--- src/rtl/kernel_irq_responder_pkg.sv ---
// Shared types and constants for the kernel interrupt responder.
package kernel_irq_pkg;

  typedef enum logic [2:0] {
    IDLE,
    WAIT_DMA,
    DMA_ACK,
    GAP,
    KERN_ACK,
    WAIT_CLR,
    ERROR
  } state_t;

  // Far-side 3-stage synchroniser with edge detect needs at least this many
  // clocks of high and low time to see every edge.
  localparam int MIN_PULSE_LEN = 4;
  localparam int MIN_GAP_LEN   = 4;

  function automatic int max3(input int a, input int b, input int c);
    int m;
    m = (a > b) ? a : b;
    return (m > c) ? m : c;
  endfunction

endpackage

--- src/rtl/kernel_irq_responder_if.sv ---
// Handshake bundle between the interrupt aggregator side and the responder.
interface kernel_irq_responder_if #(
  parameter int CNT_W = 16
);
  logic             enable;
  logic             kernel_irq;
  logic             dma_done;
  logic             err_clr;
  logic             dma_ack;
  logic             kernel_ack;
  logic             busy;
  logic             err;
  logic [CNT_W-1:0] irq_count;

  modport master (
    output enable, kernel_irq, dma_done, err_clr,
    input  dma_ack, kernel_ack, busy, err, irq_count
  );

  modport slave (
    input  enable, kernel_irq, dma_done, err_clr,
    output dma_ack, kernel_ack, busy, err, irq_count
  );
endinterface

--- src/rtl/kernel_irq_responder_sync_2ff.sv ---
// Single-bit double-flop synchroniser for an asynchronous level input.
module sync_2ff (
  input  logic clk,
  input  logic rst_n,
  input  logic d,
  output logic q
);
  logic meta;

  // Two back-to-back flops give the first stage a full cycle to resolve.
  always_ff @(posedge clk or negedge rst_n) begin
    if (!rst_n) begin
      meta <= 1'b0;
      q    <= 1'b0;
    end else begin
      meta <= d;
      q    <= meta;
    end
  end
endmodule

--- src/rtl/kernel_irq_responder.sv ---
// Servicing end of the kernel interrupt handshake: waits for the DMA result
// writeback, then emits a stretched dma_ack followed by a stretched
// kernel_ack, retrying the pair if the aggregator does not drop the interrupt.
module kernel_irq_responder
  import kernel_irq_pkg::*;
#(
  parameter int PULSE_LEN = 4,
  parameter int GAP_LEN   = 4,
  parameter int TIMEOUT   = 64,
  parameter int MAX_RETRY = 3,
  parameter int CNT_W     = 16
) (
  input  logic                   dma_axi_aclk,
  input  logic                   dma_axi_aresetn,
  kernel_irq_responder_if.slave  bus
);

  // Values below the far-side synchroniser minimum would lose edges, so they
  // are raised to the minimum rather than honoured.
  localparam int PULSE_EFF = (PULSE_LEN < MIN_PULSE_LEN) ? MIN_PULSE_LEN : PULSE_LEN;
  localparam int GAP_EFF   = (GAP_LEN < MIN_GAP_LEN) ? MIN_GAP_LEN : GAP_LEN;
  localparam int TIMER_W   = $clog2(max3(PULSE_EFF, GAP_EFF, TIMEOUT)) + 1;
  localparam int RETRY_W   = (MAX_RETRY < 1) ? 1 : $clog2(MAX_RETRY + 1);

  localparam logic [TIMER_W-1:0] PULSE_LAST   = TIMER_W'(PULSE_EFF - 1);
  localparam logic [TIMER_W-1:0] GAP_LAST     = TIMER_W'(GAP_EFF - 1);
  localparam logic [TIMER_W-1:0] TIMEOUT_LAST = TIMER_W'(TIMEOUT - 1);
  localparam logic [TIMER_W-1:0] TIMER_ONE    = TIMER_W'(1);
  localparam logic [RETRY_W-1:0] RETRY_LIMIT  = RETRY_W'(MAX_RETRY);
  localparam logic [RETRY_W-1:0] RETRY_ONE    = RETRY_W'(1);
  localparam logic [CNT_W-1:0]   COUNT_ONE    = CNT_W'(1);

  state_t               state;
  logic [TIMER_W-1:0]   timer;
  logic [RETRY_W-1:0]   retry_cnt;
  logic                 dma_pend;
  logic                 pend_consume;
  logic                 irq_s;
  logic                 dma_ack_q;
  logic                 kernel_ack_q;
  logic                 busy_q;
  logic                 err_q;
  logic [CNT_W-1:0]     irq_count_q;

  sync_2ff u_irq_sync (
    .clk   (dma_axi_aclk),
    .rst_n (dma_axi_aresetn),
    .d     (bus.kernel_irq),
    .q     (irq_s)
  );

  assign pend_consume = (state == WAIT_DMA) && dma_pend;

  // Remember a DMA completion until WAIT_DMA uses it; a new completion in the
  // consuming cycle wins so it is not lost.
  always_ff @(posedge dma_axi_aclk or negedge dma_axi_aresetn) begin
    if (!dma_axi_aresetn) begin
      dma_pend <= 1'b0;
    end else if (bus.dma_done) begin
      dma_pend <= 1'b1;
    end else if (pend_consume) begin
      dma_pend <= 1'b0;
    end
  end

  // Handshake sequencer; every output is a flop updated alongside the state.
  always_ff @(posedge dma_axi_aclk or negedge dma_axi_aresetn) begin
    if (!dma_axi_aresetn) begin
      state        <= IDLE;
      timer        <= '0;
      retry_cnt    <= '0;
      dma_ack_q    <= 1'b0;
      kernel_ack_q <= 1'b0;
      busy_q       <= 1'b0;
      err_q        <= 1'b0;
      irq_count_q  <= '0;
    end else begin
      case (state)
        IDLE: begin
          if (irq_s && bus.enable) begin
            state     <= WAIT_DMA;
            retry_cnt <= '0;
            busy_q    <= 1'b1;
          end
        end
        WAIT_DMA: begin
          if (dma_pend) begin
            state     <= DMA_ACK;
            timer     <= '0;
            dma_ack_q <= 1'b1;
          end
        end
        DMA_ACK: begin
          if (timer == PULSE_LAST) begin
            state     <= GAP;
            timer     <= '0;
            dma_ack_q <= 1'b0;
          end else begin
            timer <= timer + TIMER_ONE;
          end
        end
        GAP: begin
          if (timer == GAP_LAST) begin
            state        <= KERN_ACK;
            timer        <= '0;
            kernel_ack_q <= 1'b1;
          end else begin
            timer <= timer + TIMER_ONE;
          end
        end
        KERN_ACK: begin
          if (timer == PULSE_LAST) begin
            state        <= WAIT_CLR;
            timer        <= '0;
            kernel_ack_q <= 1'b0;
          end else begin
            timer <= timer + TIMER_ONE;
          end
        end
        WAIT_CLR: begin
          if (!irq_s) begin
            state       <= IDLE;
            busy_q      <= 1'b0;
            irq_count_q <= irq_count_q + COUNT_ONE;
          end else if (timer == TIMEOUT_LAST) begin
            // The aggregator drops its DMA-ack flag on every kernel_ack
            // edge, so a retry must resend the whole pair.
            if (retry_cnt < RETRY_LIMIT) begin
              state     <= DMA_ACK;
              timer     <= '0;
              retry_cnt <= retry_cnt + RETRY_ONE;
              dma_ack_q <= 1'b1;
            end else begin
              state  <= ERROR;
              busy_q <= 1'b0;
              err_q  <= 1'b1;
            end
          end else begin
            timer <= timer + TIMER_ONE;
          end
        end
        ERROR: begin
          if (bus.err_clr) begin
            state <= IDLE;
            err_q <= 1'b0;
          end
        end
        default: begin
          state        <= IDLE;
          timer        <= '0;
          dma_ack_q    <= 1'b0;
          kernel_ack_q <= 1'b0;
          busy_q       <= 1'b0;
          err_q        <= 1'b0;
        end
      endcase
    end
  end

  assign bus.dma_ack    = dma_ack_q;
  assign bus.kernel_ack = kernel_ack_q;
  assign bus.busy       = busy_q;
  assign bus.err        = err_q;
  assign bus.irq_count  = irq_count_q;

endmodule

--- src/flat_wrapper.sv ---
// flat-port wrapper written by rule: the top's interface ports become plain ports
module kernel_irq_responder_flat import kernel_irq_pkg::*;
#(
  parameter int PULSE_LEN = 4,
  parameter int GAP_LEN   = 4,
  parameter int TIMEOUT   = 64,
  parameter int MAX_RETRY = 3,
  parameter int CNT_W     = 16
)
  (dma_axi_aclk, dma_axi_aresetn, bus_enable, bus_kernel_irq, bus_dma_done, bus_err_clr, bus_dma_ack, bus_kernel_ack, bus_busy, bus_err, bus_irq_count);
  kernel_irq_responder_if #(.CNT_W(CNT_W)) bus_i ();
  input  logic dma_axi_aclk;
  input  logic dma_axi_aresetn;
  input wire logic [$bits(bus_i.enable)-1:0] bus_enable;
  input wire logic [$bits(bus_i.kernel_irq)-1:0] bus_kernel_irq;
  input wire logic [$bits(bus_i.dma_done)-1:0] bus_dma_done;
  input wire logic [$bits(bus_i.err_clr)-1:0] bus_err_clr;
  output wire logic [$bits(bus_i.dma_ack)-1:0] bus_dma_ack;
  output wire logic [$bits(bus_i.kernel_ack)-1:0] bus_kernel_ack;
  output wire logic [$bits(bus_i.busy)-1:0] bus_busy;
  output wire logic [$bits(bus_i.err)-1:0] bus_err;
  output wire logic [$bits(bus_i.irq_count)-1:0] bus_irq_count;
  assign bus_i.enable = bus_enable;
  assign bus_i.kernel_irq = bus_kernel_irq;
  assign bus_i.dma_done = bus_dma_done;
  assign bus_i.err_clr = bus_err_clr;
  assign bus_dma_ack = bus_i.dma_ack;
  assign bus_kernel_ack = bus_i.kernel_ack;
  assign bus_busy = bus_i.busy;
  assign bus_err = bus_i.err;
  assign bus_irq_count = bus_i.irq_count;
  kernel_irq_responder #(.PULSE_LEN(PULSE_LEN), .GAP_LEN(GAP_LEN), .TIMEOUT(TIMEOUT), .MAX_RETRY(MAX_RETRY), .CNT_W(CNT_W)) u_core (.dma_axi_aclk(dma_axi_aclk), .dma_axi_aresetn(dma_axi_aresetn), .bus(bus_i));
endmodule
--- config.mk ---
export PLATFORM = ihp-sg13g2
export DESIGN_NAME = kernel_irq_responder_flat
export DESIGN_NICKNAME = d
export VERILOG_FILES = /design/src/rtl/kernel_irq_responder_pkg.sv /design/src/rtl/kernel_irq_responder_if.sv /design/src/rtl/kernel_irq_responder_sync_2ff.sv /design/src/rtl/kernel_irq_responder.sv /design/src/flat_wrapper.sv
export SDC_FILE = /design/constraint.sdc
export NUM_CORES = 1
export LEC_CHECK = 0
export ABC_AREA = 0
export BUFFER_PORTS_ARGS = -buffer_cell sg13g2_buf_2
export CAP_MARGIN = 20
export CORE_UTILIZATION = 50
export DETAILED_ROUTE_END_ITERATION = 6
export PLACE_DENSITY_LB_ADDON = 0.3
export SLEW_MARGIN = 20
export SYNTH_ARGS = -nofsm -noshare
export SYNTH_HDL_FRONTEND = slang
export SYNTH_SLANG_ARGS = --single-unit
--- constraint.sdc ---
create_clock -name dma_axi_aclk -period 2.6 [get_ports dma_axi_aclk]
set_input_delay 0.26 -clock dma_axi_aclk [delete_from_list [all_inputs] [get_ports dma_axi_aclk]]
set_output_delay 0.26 -clock dma_axi_aclk [all_outputs]
set_load 0.02 [all_outputs]
==> results of run 1 <==
## final cells by class
cell class | count | area share, %
Inverter | 9 | 1.343
Multi-Input combinational cell | 144 | 39.13
Timing Repair Buffer | 35 | 8.205
Sequential cell | 35 | 46.99
Clock inverter | 5 | 0.7459
Clock buffer | 9 | 3.580
## kinds of logic (layout without fill, tap and decap cells)
group | Yosys count | count (layout) | share of synthesized area, %
buffers and inverters | 14 | 58 | 3.132
and+or+nand+nor | 83 | 83 | 23.21
DFF | 35 | 35 | 52.86
AOI/OAI and AO/OA | 44 | 44 | 13.19
xor gates and xnor gates | 17 | 17 | 7.607
## power breakdown
part | switching [W] | internal [W] | total, W
Combinational | 0.000241 | 0.000152 | 0.000393
Sequential | 0.0000608 | 0.000843 | 0.000904
Clock | 0.000125 | 0.000132 | 0.000257
Total | 0.000426 | 0.00113 | 0.00155
## metal layers
metal,vias to the layer above,track usage (%),wire [µm]
Metal2,627,15.55,2895
Metal3,31,9.039,2288
Metal1,777,-,-
Metal4,0,0,150
Metal5,-,0,0
## through the flow
step / cell area, µm² / hold WS (ns) / cells / utilization, % / setup WS, ns
2_1_floorplan: 3244 / 0.1836 / 193 / - / 1.305
3_3_place_gp: 3491 / 0.1850 / 223 / 57.60 / 1.128
3_5_place_dp: 3491 / 0.1864 / 223 / 57.60 / 1.038
4_1_cts: 3649 / 0.1172 / 237 / 60.21 / 1.024
5_1_grt: 3649 / 0.1029 / 237 / 60.21 / 0.8936
6_report: 3649 / 0.1274 / 237 / 60.21 / 1.018
## worst max-delay path by stage
stage	to	cells past startpoint
floorplan	u_core.timer[1]$_DFFE_PN0P_	6
global placement	u_core.bus.irq_count[15]$_DFFE_PN0P_	7
detailed placement	u_core.timer[2]$_DFFE_PN0P_	7
CTS	u_core.timer[2]$_DFFE_PN0P_	7
global route	u_core.timer[2]$_DFFE_PN0P_	7
finish	u_core.timer[2]$_DFFE_PN0P_	7
## placed cells by master, fill, tap and decap left out
cell type,n
buf_2,25
a21oi_1,11
buf_1,10
buf_4,9
nor4_1,1
xnor2_1,11
and4_2,1
a22oi_1,6
nand2_1,18
or3_2,1
nor2_1,18
and4_1,1
a21o_1,2
dfrbpq_1,35
nand3b_1,3
or2_1,2
or4_1,2
nand2b_1,7
nand3_1,6
a221oi_1,2
and2_1,7
inv_1,14
and3_1,5
xor2_1,6
o21ai_1,23
nor3_1,6
nor2b_1,2
nand4_1,3
## state kept, by name, indices dropped and copies added, names as in the netlist
signal	cells
u_core.bus.irq_count	16
u_core.dma_pend	1
u_core.bus.dma_ack	1
u_core.u_irq_sync.meta	1
u_core.timer	7
u_core.bus.kernel_ack	1
u_core.state	3
u_core.u_irq_sync.q	1
u_core.retry_cnt	2
u_core.bus.busy	1
u_core.bus.err	1
==> flow_summary_export.csv, run 1 <==
group,metric,value,unit
clock_network,cts.htree.levels,3,
worst_setup_path,cpMaxStageDelayCell,"o21ai_1",
worst_setup_path,worstPathCellList,"buf_1 -> nand3b_1 -> buf_1 -> or2_1 -> o21ai_1 -> or2_1 -> o21ai_1",
clock_network,ctsResizeCount,0,
clock_network,cts_root_buf,"buf_4",
global_routing,track_usage,5.937,%
status,outcome,"finished clean",
sta,tightest_slew,0.3225,ns
routing,wl_per_cell,22.51,µm
logic_synthesis,ys_types,28,
floorplan,die_y,115.6,µm
worst_setup_path,crit_type,"reg -> reg",
cells_and_area,multiInputGateArea,1428,µm²
placed_design,place_congestion,0.5077,
worst_setup_path,reg2reg_depth,7,
logic_synthesis,synth-main-ff-cell,"dfrbpq_1",
global_routing,grt_pass1_wl,9064,µm
placed_design,portBuffers,25,
floorplan,io_pins,26,
logic_synthesis,synthCells,193,
floorplan,taps,0,
routing,wirelength,5334,µm
floorplan,rows,20,
power_and_ir_drop,p_per_area,425.8,nW/µm²
sta,max_freq,632.3,MHz
logic_synthesis,yosysWarnings,1,
global_routing,grt_max_degree,9,
worst_setup_path,crit_buf_inv,2,
logic_synthesis,yosys-top-cells-count,"dfrbpq_1 (35), o21ai_1 (23), nand2_1 (18), nor2_1 (18)",
job,drv_cap,0,
power_and_ir_drop,p_leak,167.4,nW
logic_synthesis,ys_seq_area_share,52.86,%
sta,drv_slew,0,
sta,relSlewSlack,87.14,%
sta,period_needed,1.582,ns
worst_setup_path,arrival,1.68,ns
logic_synthesis,yosysTopAreaCell,"dfrbpq_1",
worst_setup_path,critical_path.max_fanout,8,
cells_and_area,drive_above_1_share,15.19,%
clock_network,postCtsHoldBufs,0,
global_routing,antenna_found_initial,0,
worst_setup_path,r2r_slack,1.02,ns
sta,period_share,60.83,%
clock_network,cts.sinks,35,
hold_path,min_path_cells,1,
floorplan,initial_core_util,53.53,%
floorplan,die-area,13350,µm²
logic_synthesis,syn_avg_cell_area,16.81,µm²
routing,route.detailed.drc,0,
sta,setup_viol,0,
placed_design,dp_hpwl,4113,µm
power_and_ir_drop,ir_worst_vdd,5.554,mV
worst_setup_path,cp-startpoint,"u_core.state[1]$_DFFE_PN0P_",
power_and_ir_drop,p_total,0.001554,W
floorplan,coreArea,6060,µm²
worst_setup_path,crit_path_start_kind,"register",
sta,rsz0062_at_grt,"no",
logic_synthesis,yosys_register_bits,35,
floorplan,dieWidth,115.6,µm
hold_path,min_from,"bus_kernel_irq",
logic_synthesis,synthesis.nets,199,
cells_and_area,area_growth,12.47,%
global_routing,gr-total-overflow,0,
logic_synthesis,synth_top_area_share,52.86,%
clock_network,clk_pin_slew,0.04,ns
routing,vias,1435,
logic_synthesis,synth.area.top_cells,"dfrbpq_1 (53%), o21ai_1 (6.4%), xnor2_1 (4.9%)",
hold_path,min_to,"u_core.u_irq_sync.meta$_DFF_PN0_",
logic_synthesis,syn_area,3244,µm²
cells_and_area,antenna-diode-count,0,
cells_and_area,seqCellArea,1715,µm²
routing,antenna_left,0,
global_routing,grt_pass1_vias,1520,
cells_and_area,finalNetCount,240,
worst_setup_path,path_delay_family,"simple AND/OR/NAND/NOR gates",
clock_network,clockBufferDepth,2,
worst_setup_path,r2r_start,"u_core.state[1]$_DFFE_PN0P_",
worst_setup_path,critPathRequiredTime,2.70,ns
routing,drt_iter0_drc,115,
clock_network,clk_latency,0.22,ns
clock_network,cts_setup_buffers,0,
logic_synthesis,yosys.cell_count.top_type,"dfrbpq_1",
clock_network,cts-buffers-inserted,9,
sta,drv_fanout,0,
worst_setup_path,reg2reg_to,"u_core.timer[2]$_DFFE_PN0P_",
routing,via_per_inst,6.055,
cells_and_area,final.fill_count,324,
worst_setup_path,end_kind,"register",
sta,tns,0,ns
clock_network,cts_tree,"built",
hold_path,hp-class,"in -> reg",
sta,finClkSkew,0.004896,ns
routing,first_pass_iters,4,
worst_setup_path,crit_path_max_incr_delay,0.27,ns
sta,hold_violations,0,
Note: power is estimated with default switching activity, not from simulation.
==> run 2: changes to the inputs <==
--- a/config.mk
+++ b/config.mk
@@ -5,7 +5,7 @@
 export SDC_FILE = /design/constraint.sdc
 export NUM_CORES = 1
 export LEC_CHECK = 0
-export ABC_AREA = 0
+export ABC_AREA = 1
 export BUFFER_PORTS_ARGS = -buffer_cell sg13g2_buf_2
 export CAP_MARGIN = 20
 export CORE_UTILIZATION = 50
==> constraint.sdc (replaced) <==
create_clock -name dma_axi_aclk -period 1.45 [get_ports dma_axi_aclk]
set_input_delay 0.145 -clock dma_axi_aclk [delete_from_list [all_inputs] [get_ports dma_axi_aclk]]
set_output_delay 0.145 -clock dma_axi_aclk [all_outputs]
set_load 0.02 [all_outputs]
==> run 2 against run 1 <==
Against the previous run:
- non-clock buffer count grew 3
- largest cell class unchanged
- die area shrank 2.5%
- utilization grew 0.71 points
- critical endpoint is now u_core.bus.irq_count[14]$_DFFE_PN0P_
- combinational power grew 120%
- sequential power grew 89%
- worst setup slack lost 0.90 ns
- first-iteration DRC count shrank 23%
- register-to-register slack lost 0.90 ns
==> flow_summary_export.csv, run 2 <==
group,metric,value,unit
sta,drv_fanout,0,
global_routing,grt_pass1_wl,7948,µm
worst_setup_path,reg2reg_depth,9,
floorplan,dieWidth,114.1,µm
power_and_ir_drop,sw_frac_of_total,28.14,%
clock_network,clk_pin_slew,0.04,ns
job,drv_cap,0,
placed_design,preCtsSetupSlack,0.06697,ns
worst_setup_path,reg2reg_to,"u_core.bus.irq_count[14]$_DFFE_PN0P_",
sta,fin_ws,0.1159,ns
placed_design,portBuffers,25,
sta,setup_viol,0,
routing,drt_iter0_drc,88,
worst_setup_path,critical_path.max_fanout,4,
power_and_ir_drop,switching_power,0.0008568,W
clock_network,cts.sinks,35,
logic_synthesis,synthCells,188,
power_and_ir_drop,combPwrFrac,28.7,%
routing,vias,1353,
sta,finClkSkew,0.004564,ns
global_routing,antenna_found_initial,0,
logic_synthesis,ys_seq_area_share,54.82,%
logic_synthesis,yosysTopAreaCell,"dfrbpq_1",
global_routing,grt_pass1_vias,1474,
cells_and_area,largest_reg_flops,16,
power_and_ir_drop,p_per_area,839.8,nW/µm²
clock_network,cts-buffers-inserted,9,
worst_setup_path,arrival,1.44,ns
cells_and_area,final_cells,239,
floorplan,taps,0,
clock_network,clk_latency,0.22,ns
sta,period_share,92.01,%
power_and_ir_drop,p_leak,160.4,nW
floorplan,initial_core_util,52.56,%
hold_path,min_from,"bus_dma_done",
clock_network,cts_tree,"built",
cells_and_area,drive_above_1_share,23.85,%
logic_synthesis,synth.area.top_cells,"dfrbpq_1 (55%), nand2_1 (5.3%), xnor2_1 (4.6%)",
floorplan,rows,20,
worst_setup_path,crit_path_start_kind,"register",
power_and_ir_drop,power_frac_seq,56.3,%
sta,period_needed,1.334,ns
hold_path,hp-class,"in -> reg",
placed_design,dp_hpwl,3810,µm
logic_synthesis,yosys.cell_count.top_type,"dfrbpq_1",
floorplan,coreArea,5951,µm²
routing,via_per_inst,5.661,
sta,whs,0.08748,ns
cells_and_area,stdcell_area,3625,µm²
clock_network,cts_root_buf,"buf_4",
worst_setup_path,end_kind,"register",
floorplan,die-area,13020,µm²
worst_setup_path,cpMaxStageDelayCell,"dfrbpq_1",
cells_and_area,finalNetCount,242,
power_and_ir_drop,clkPwrFrac,15.0,%
worst_setup_path,r2r_slack,0.12,ns
cells_and_area,final_cell_mix,"dfrbpq_1 (34), inv_1 (27), buf_2 (26)",
logic_synthesis,synth_top_area_share,54.82,%
global_routing,track_usage,5.494,%
logic_synthesis,syn_avg_cell_area,16.64,µm²
sta,tightest_slew,0.1890,ns
logic_synthesis,syn_area,3128,µm²
logic_synthesis,yosys-top-cells-count,"dfrbpq_1 (35), nand2_1 (23), inv_1 (22)",
routing,antenna_left,0,
placed_design,placed_cell_area,3427,µm²
routing,first_pass_iters,4,
clock_network,clockBufferDepth,2,
sta,hold_violations,0,
floorplan,io_pins,26,
logic_synthesis,ys_types,27,
sta,max_freq,749.5,MHz
global_routing,grt_max_degree,9,
cells_and_area,antenna-diode-count,0,
routing,route.detailed.drc,0,
status,outcome,"finished clean",
power_and_ir_drop,internal_power,0.002187,W
power_and_ir_drop,ir_worst_vdd,4.825,mV
hold_path,min_path_cells,2,
logic_synthesis,yosysWarnings,1,
worst_setup_path,crit_path_max_incr_delay,0.23,ns
cells_and_area,final_common_cell,"dfrbpq_1",
cells_and_area,area_growth,15.89,%
routing,wl_per_cell,19.75,µm
routing,wirelength,4720,µm
logic_synthesis,synthesis.nets,194,
hold_path,min_to,"u_core.dma_pend$_DFFE_PN0P_",
placed_design,place_congestion,0.5084,
sta,drv_slew,0,
worst_setup_path,crit_type,"reg -> reg",
logic_synthesis,synth-main-ff-cell,"dfrbpq_1",
clock_network,cts.htree.levels,3,
worst_setup_path,critPathRequiredTime,1.56,ns
logic_synthesis,yosys_register_bits,35,
worst_setup_path,r2r_start,"u_core.bus.irq_count[0]$_DFFE_PN0P_",
worst_setup_path,worstPathCellList,"nand2_2 -> nor3_2 -> nand4_1 -> nor3_2 -> nand4_1 -> nor3_2 -> nand2_1 -> nand2_1 -> nand2_1",
floorplan,die_y,114.1,µm
global_routing,gr-total-overflow,0,
sta,relSlewSlack,92.46,%
placed_design,dpl.cell_count,223,
==> run 2: how the worst max path moves through the flow <==
stage	cells past startpoint	slack, ns	end	start
after detailed placement	9	0.07	u_core.bus.irq_count[14]$_DFFE_PN0P_	u_core.bus.irq_count[0]$_DFFE_PN0P_
final	9	0.12	u_core.bus.irq_count[14]$_DFFE_PN0P_	u_core.bus.irq_count[0]$_DFFE_PN0P_
after floorplan	12	0.20	u_core.bus.irq_count[10]$_DFFE_PN0P_	u_core.state[0]$_DFFE_PN0P_
after global placement	9	0.09	u_core.bus.irq_count[14]$_DFFE_PN0P_	u_core.bus.irq_count[0]$_DFFE_PN0P_
after CTS	9	0.05	u_core.bus.irq_count[14]$_DFFE_PN0P_	u_core.bus.irq_count[0]$_DFFE_PN0P_
after global routing	9	-0.006	u_core.bus.irq_count[14]$_DFFE_PN0P_	u_core.bus.irq_count[0]$_DFFE_PN0P_
==> run 2: repair_timing <==
| item | CTS | global route |
|---|---|---|
| gates resized for setup | 0 | 4 |
| setup endpoints to repair | 0 | 6 |
| setup buffers | 0 | 1 |
| endpoints found under the hold margin | 0 | 1 |
| hold buffers | 0 | 1 |
==> run 2: layout make-up <==
cell class / count / area (µm²)
inverters: 23 / 130.6
clock buffers: 9 / 130.6
clock inverters: 5 / 27.22
repair buffers: 38 / 332.0
multi-input cells: 129 / 1288
fillers: 328 / 2326
flip-flops and latches: 35 / 1716
==> run 2: cells by family (layout without fill, tap and decap cells) <==
| group | count (synthesis) | in the layout | share of synthesized area (%) |
|---|---|---|---|
| muxes | 2 | 2 | 1.218 |
| DFF | 35 | 35 | 54.82 |
| AOI/OAI and AO/OA | 28 | 28 | 8.756 |
| xor gates and xnor gates | 14 | 14 | 6.497 |
| and+or+nand+nor | 85 | 85 | 24.25 |
| buffers and inverters | 24 | 75 | 4.466 |
==> run 2: layer usage <==
metal	global-route usage, %	vias up	wire length [µm]
Metal3	9.269	22	2111
Metal4	0	2	72
Metal1	-	742	-
Metal2	13.14	587	2529
Metal5	0	-	7
==> run 2: per-stage QoR <==
| step | total power [W] | TNS [ns] | util [%] |
|---|---|---|---|
| global route | 0.003238 | -0.005678 | 60.91 |
| CTS | 0.003058 | 0 | 60.24 |
| finish | 0.003044 | 0 | 60.91 |
| detailed placement | 0.002598 | 0 | 57.59 |
| global placement | 0.002586 | 0 | 57.59 |
| floorplan | 0.002352 | 0 | - |
==> run 2: critical path, delay by kind of cell (launching register included) <==
family,cells,cell delay (ns)
simple gates,9,0.98
flops,1,0.23
==> run 2: power groups by stage <==
stage	registers, W	logic [W]	clock network, W
6_report	0.00171	0.000873	0.000458
5_1_grt	0.00173	0.000991	0.000514
4_1_cts	0.00171	0.000875	0.000473
3_5_place_dp	0.00173	0.000872	0
3_3_place_gp	0.00172	0.000861	0
2_1_floorplan	0.00176	0.000593	0
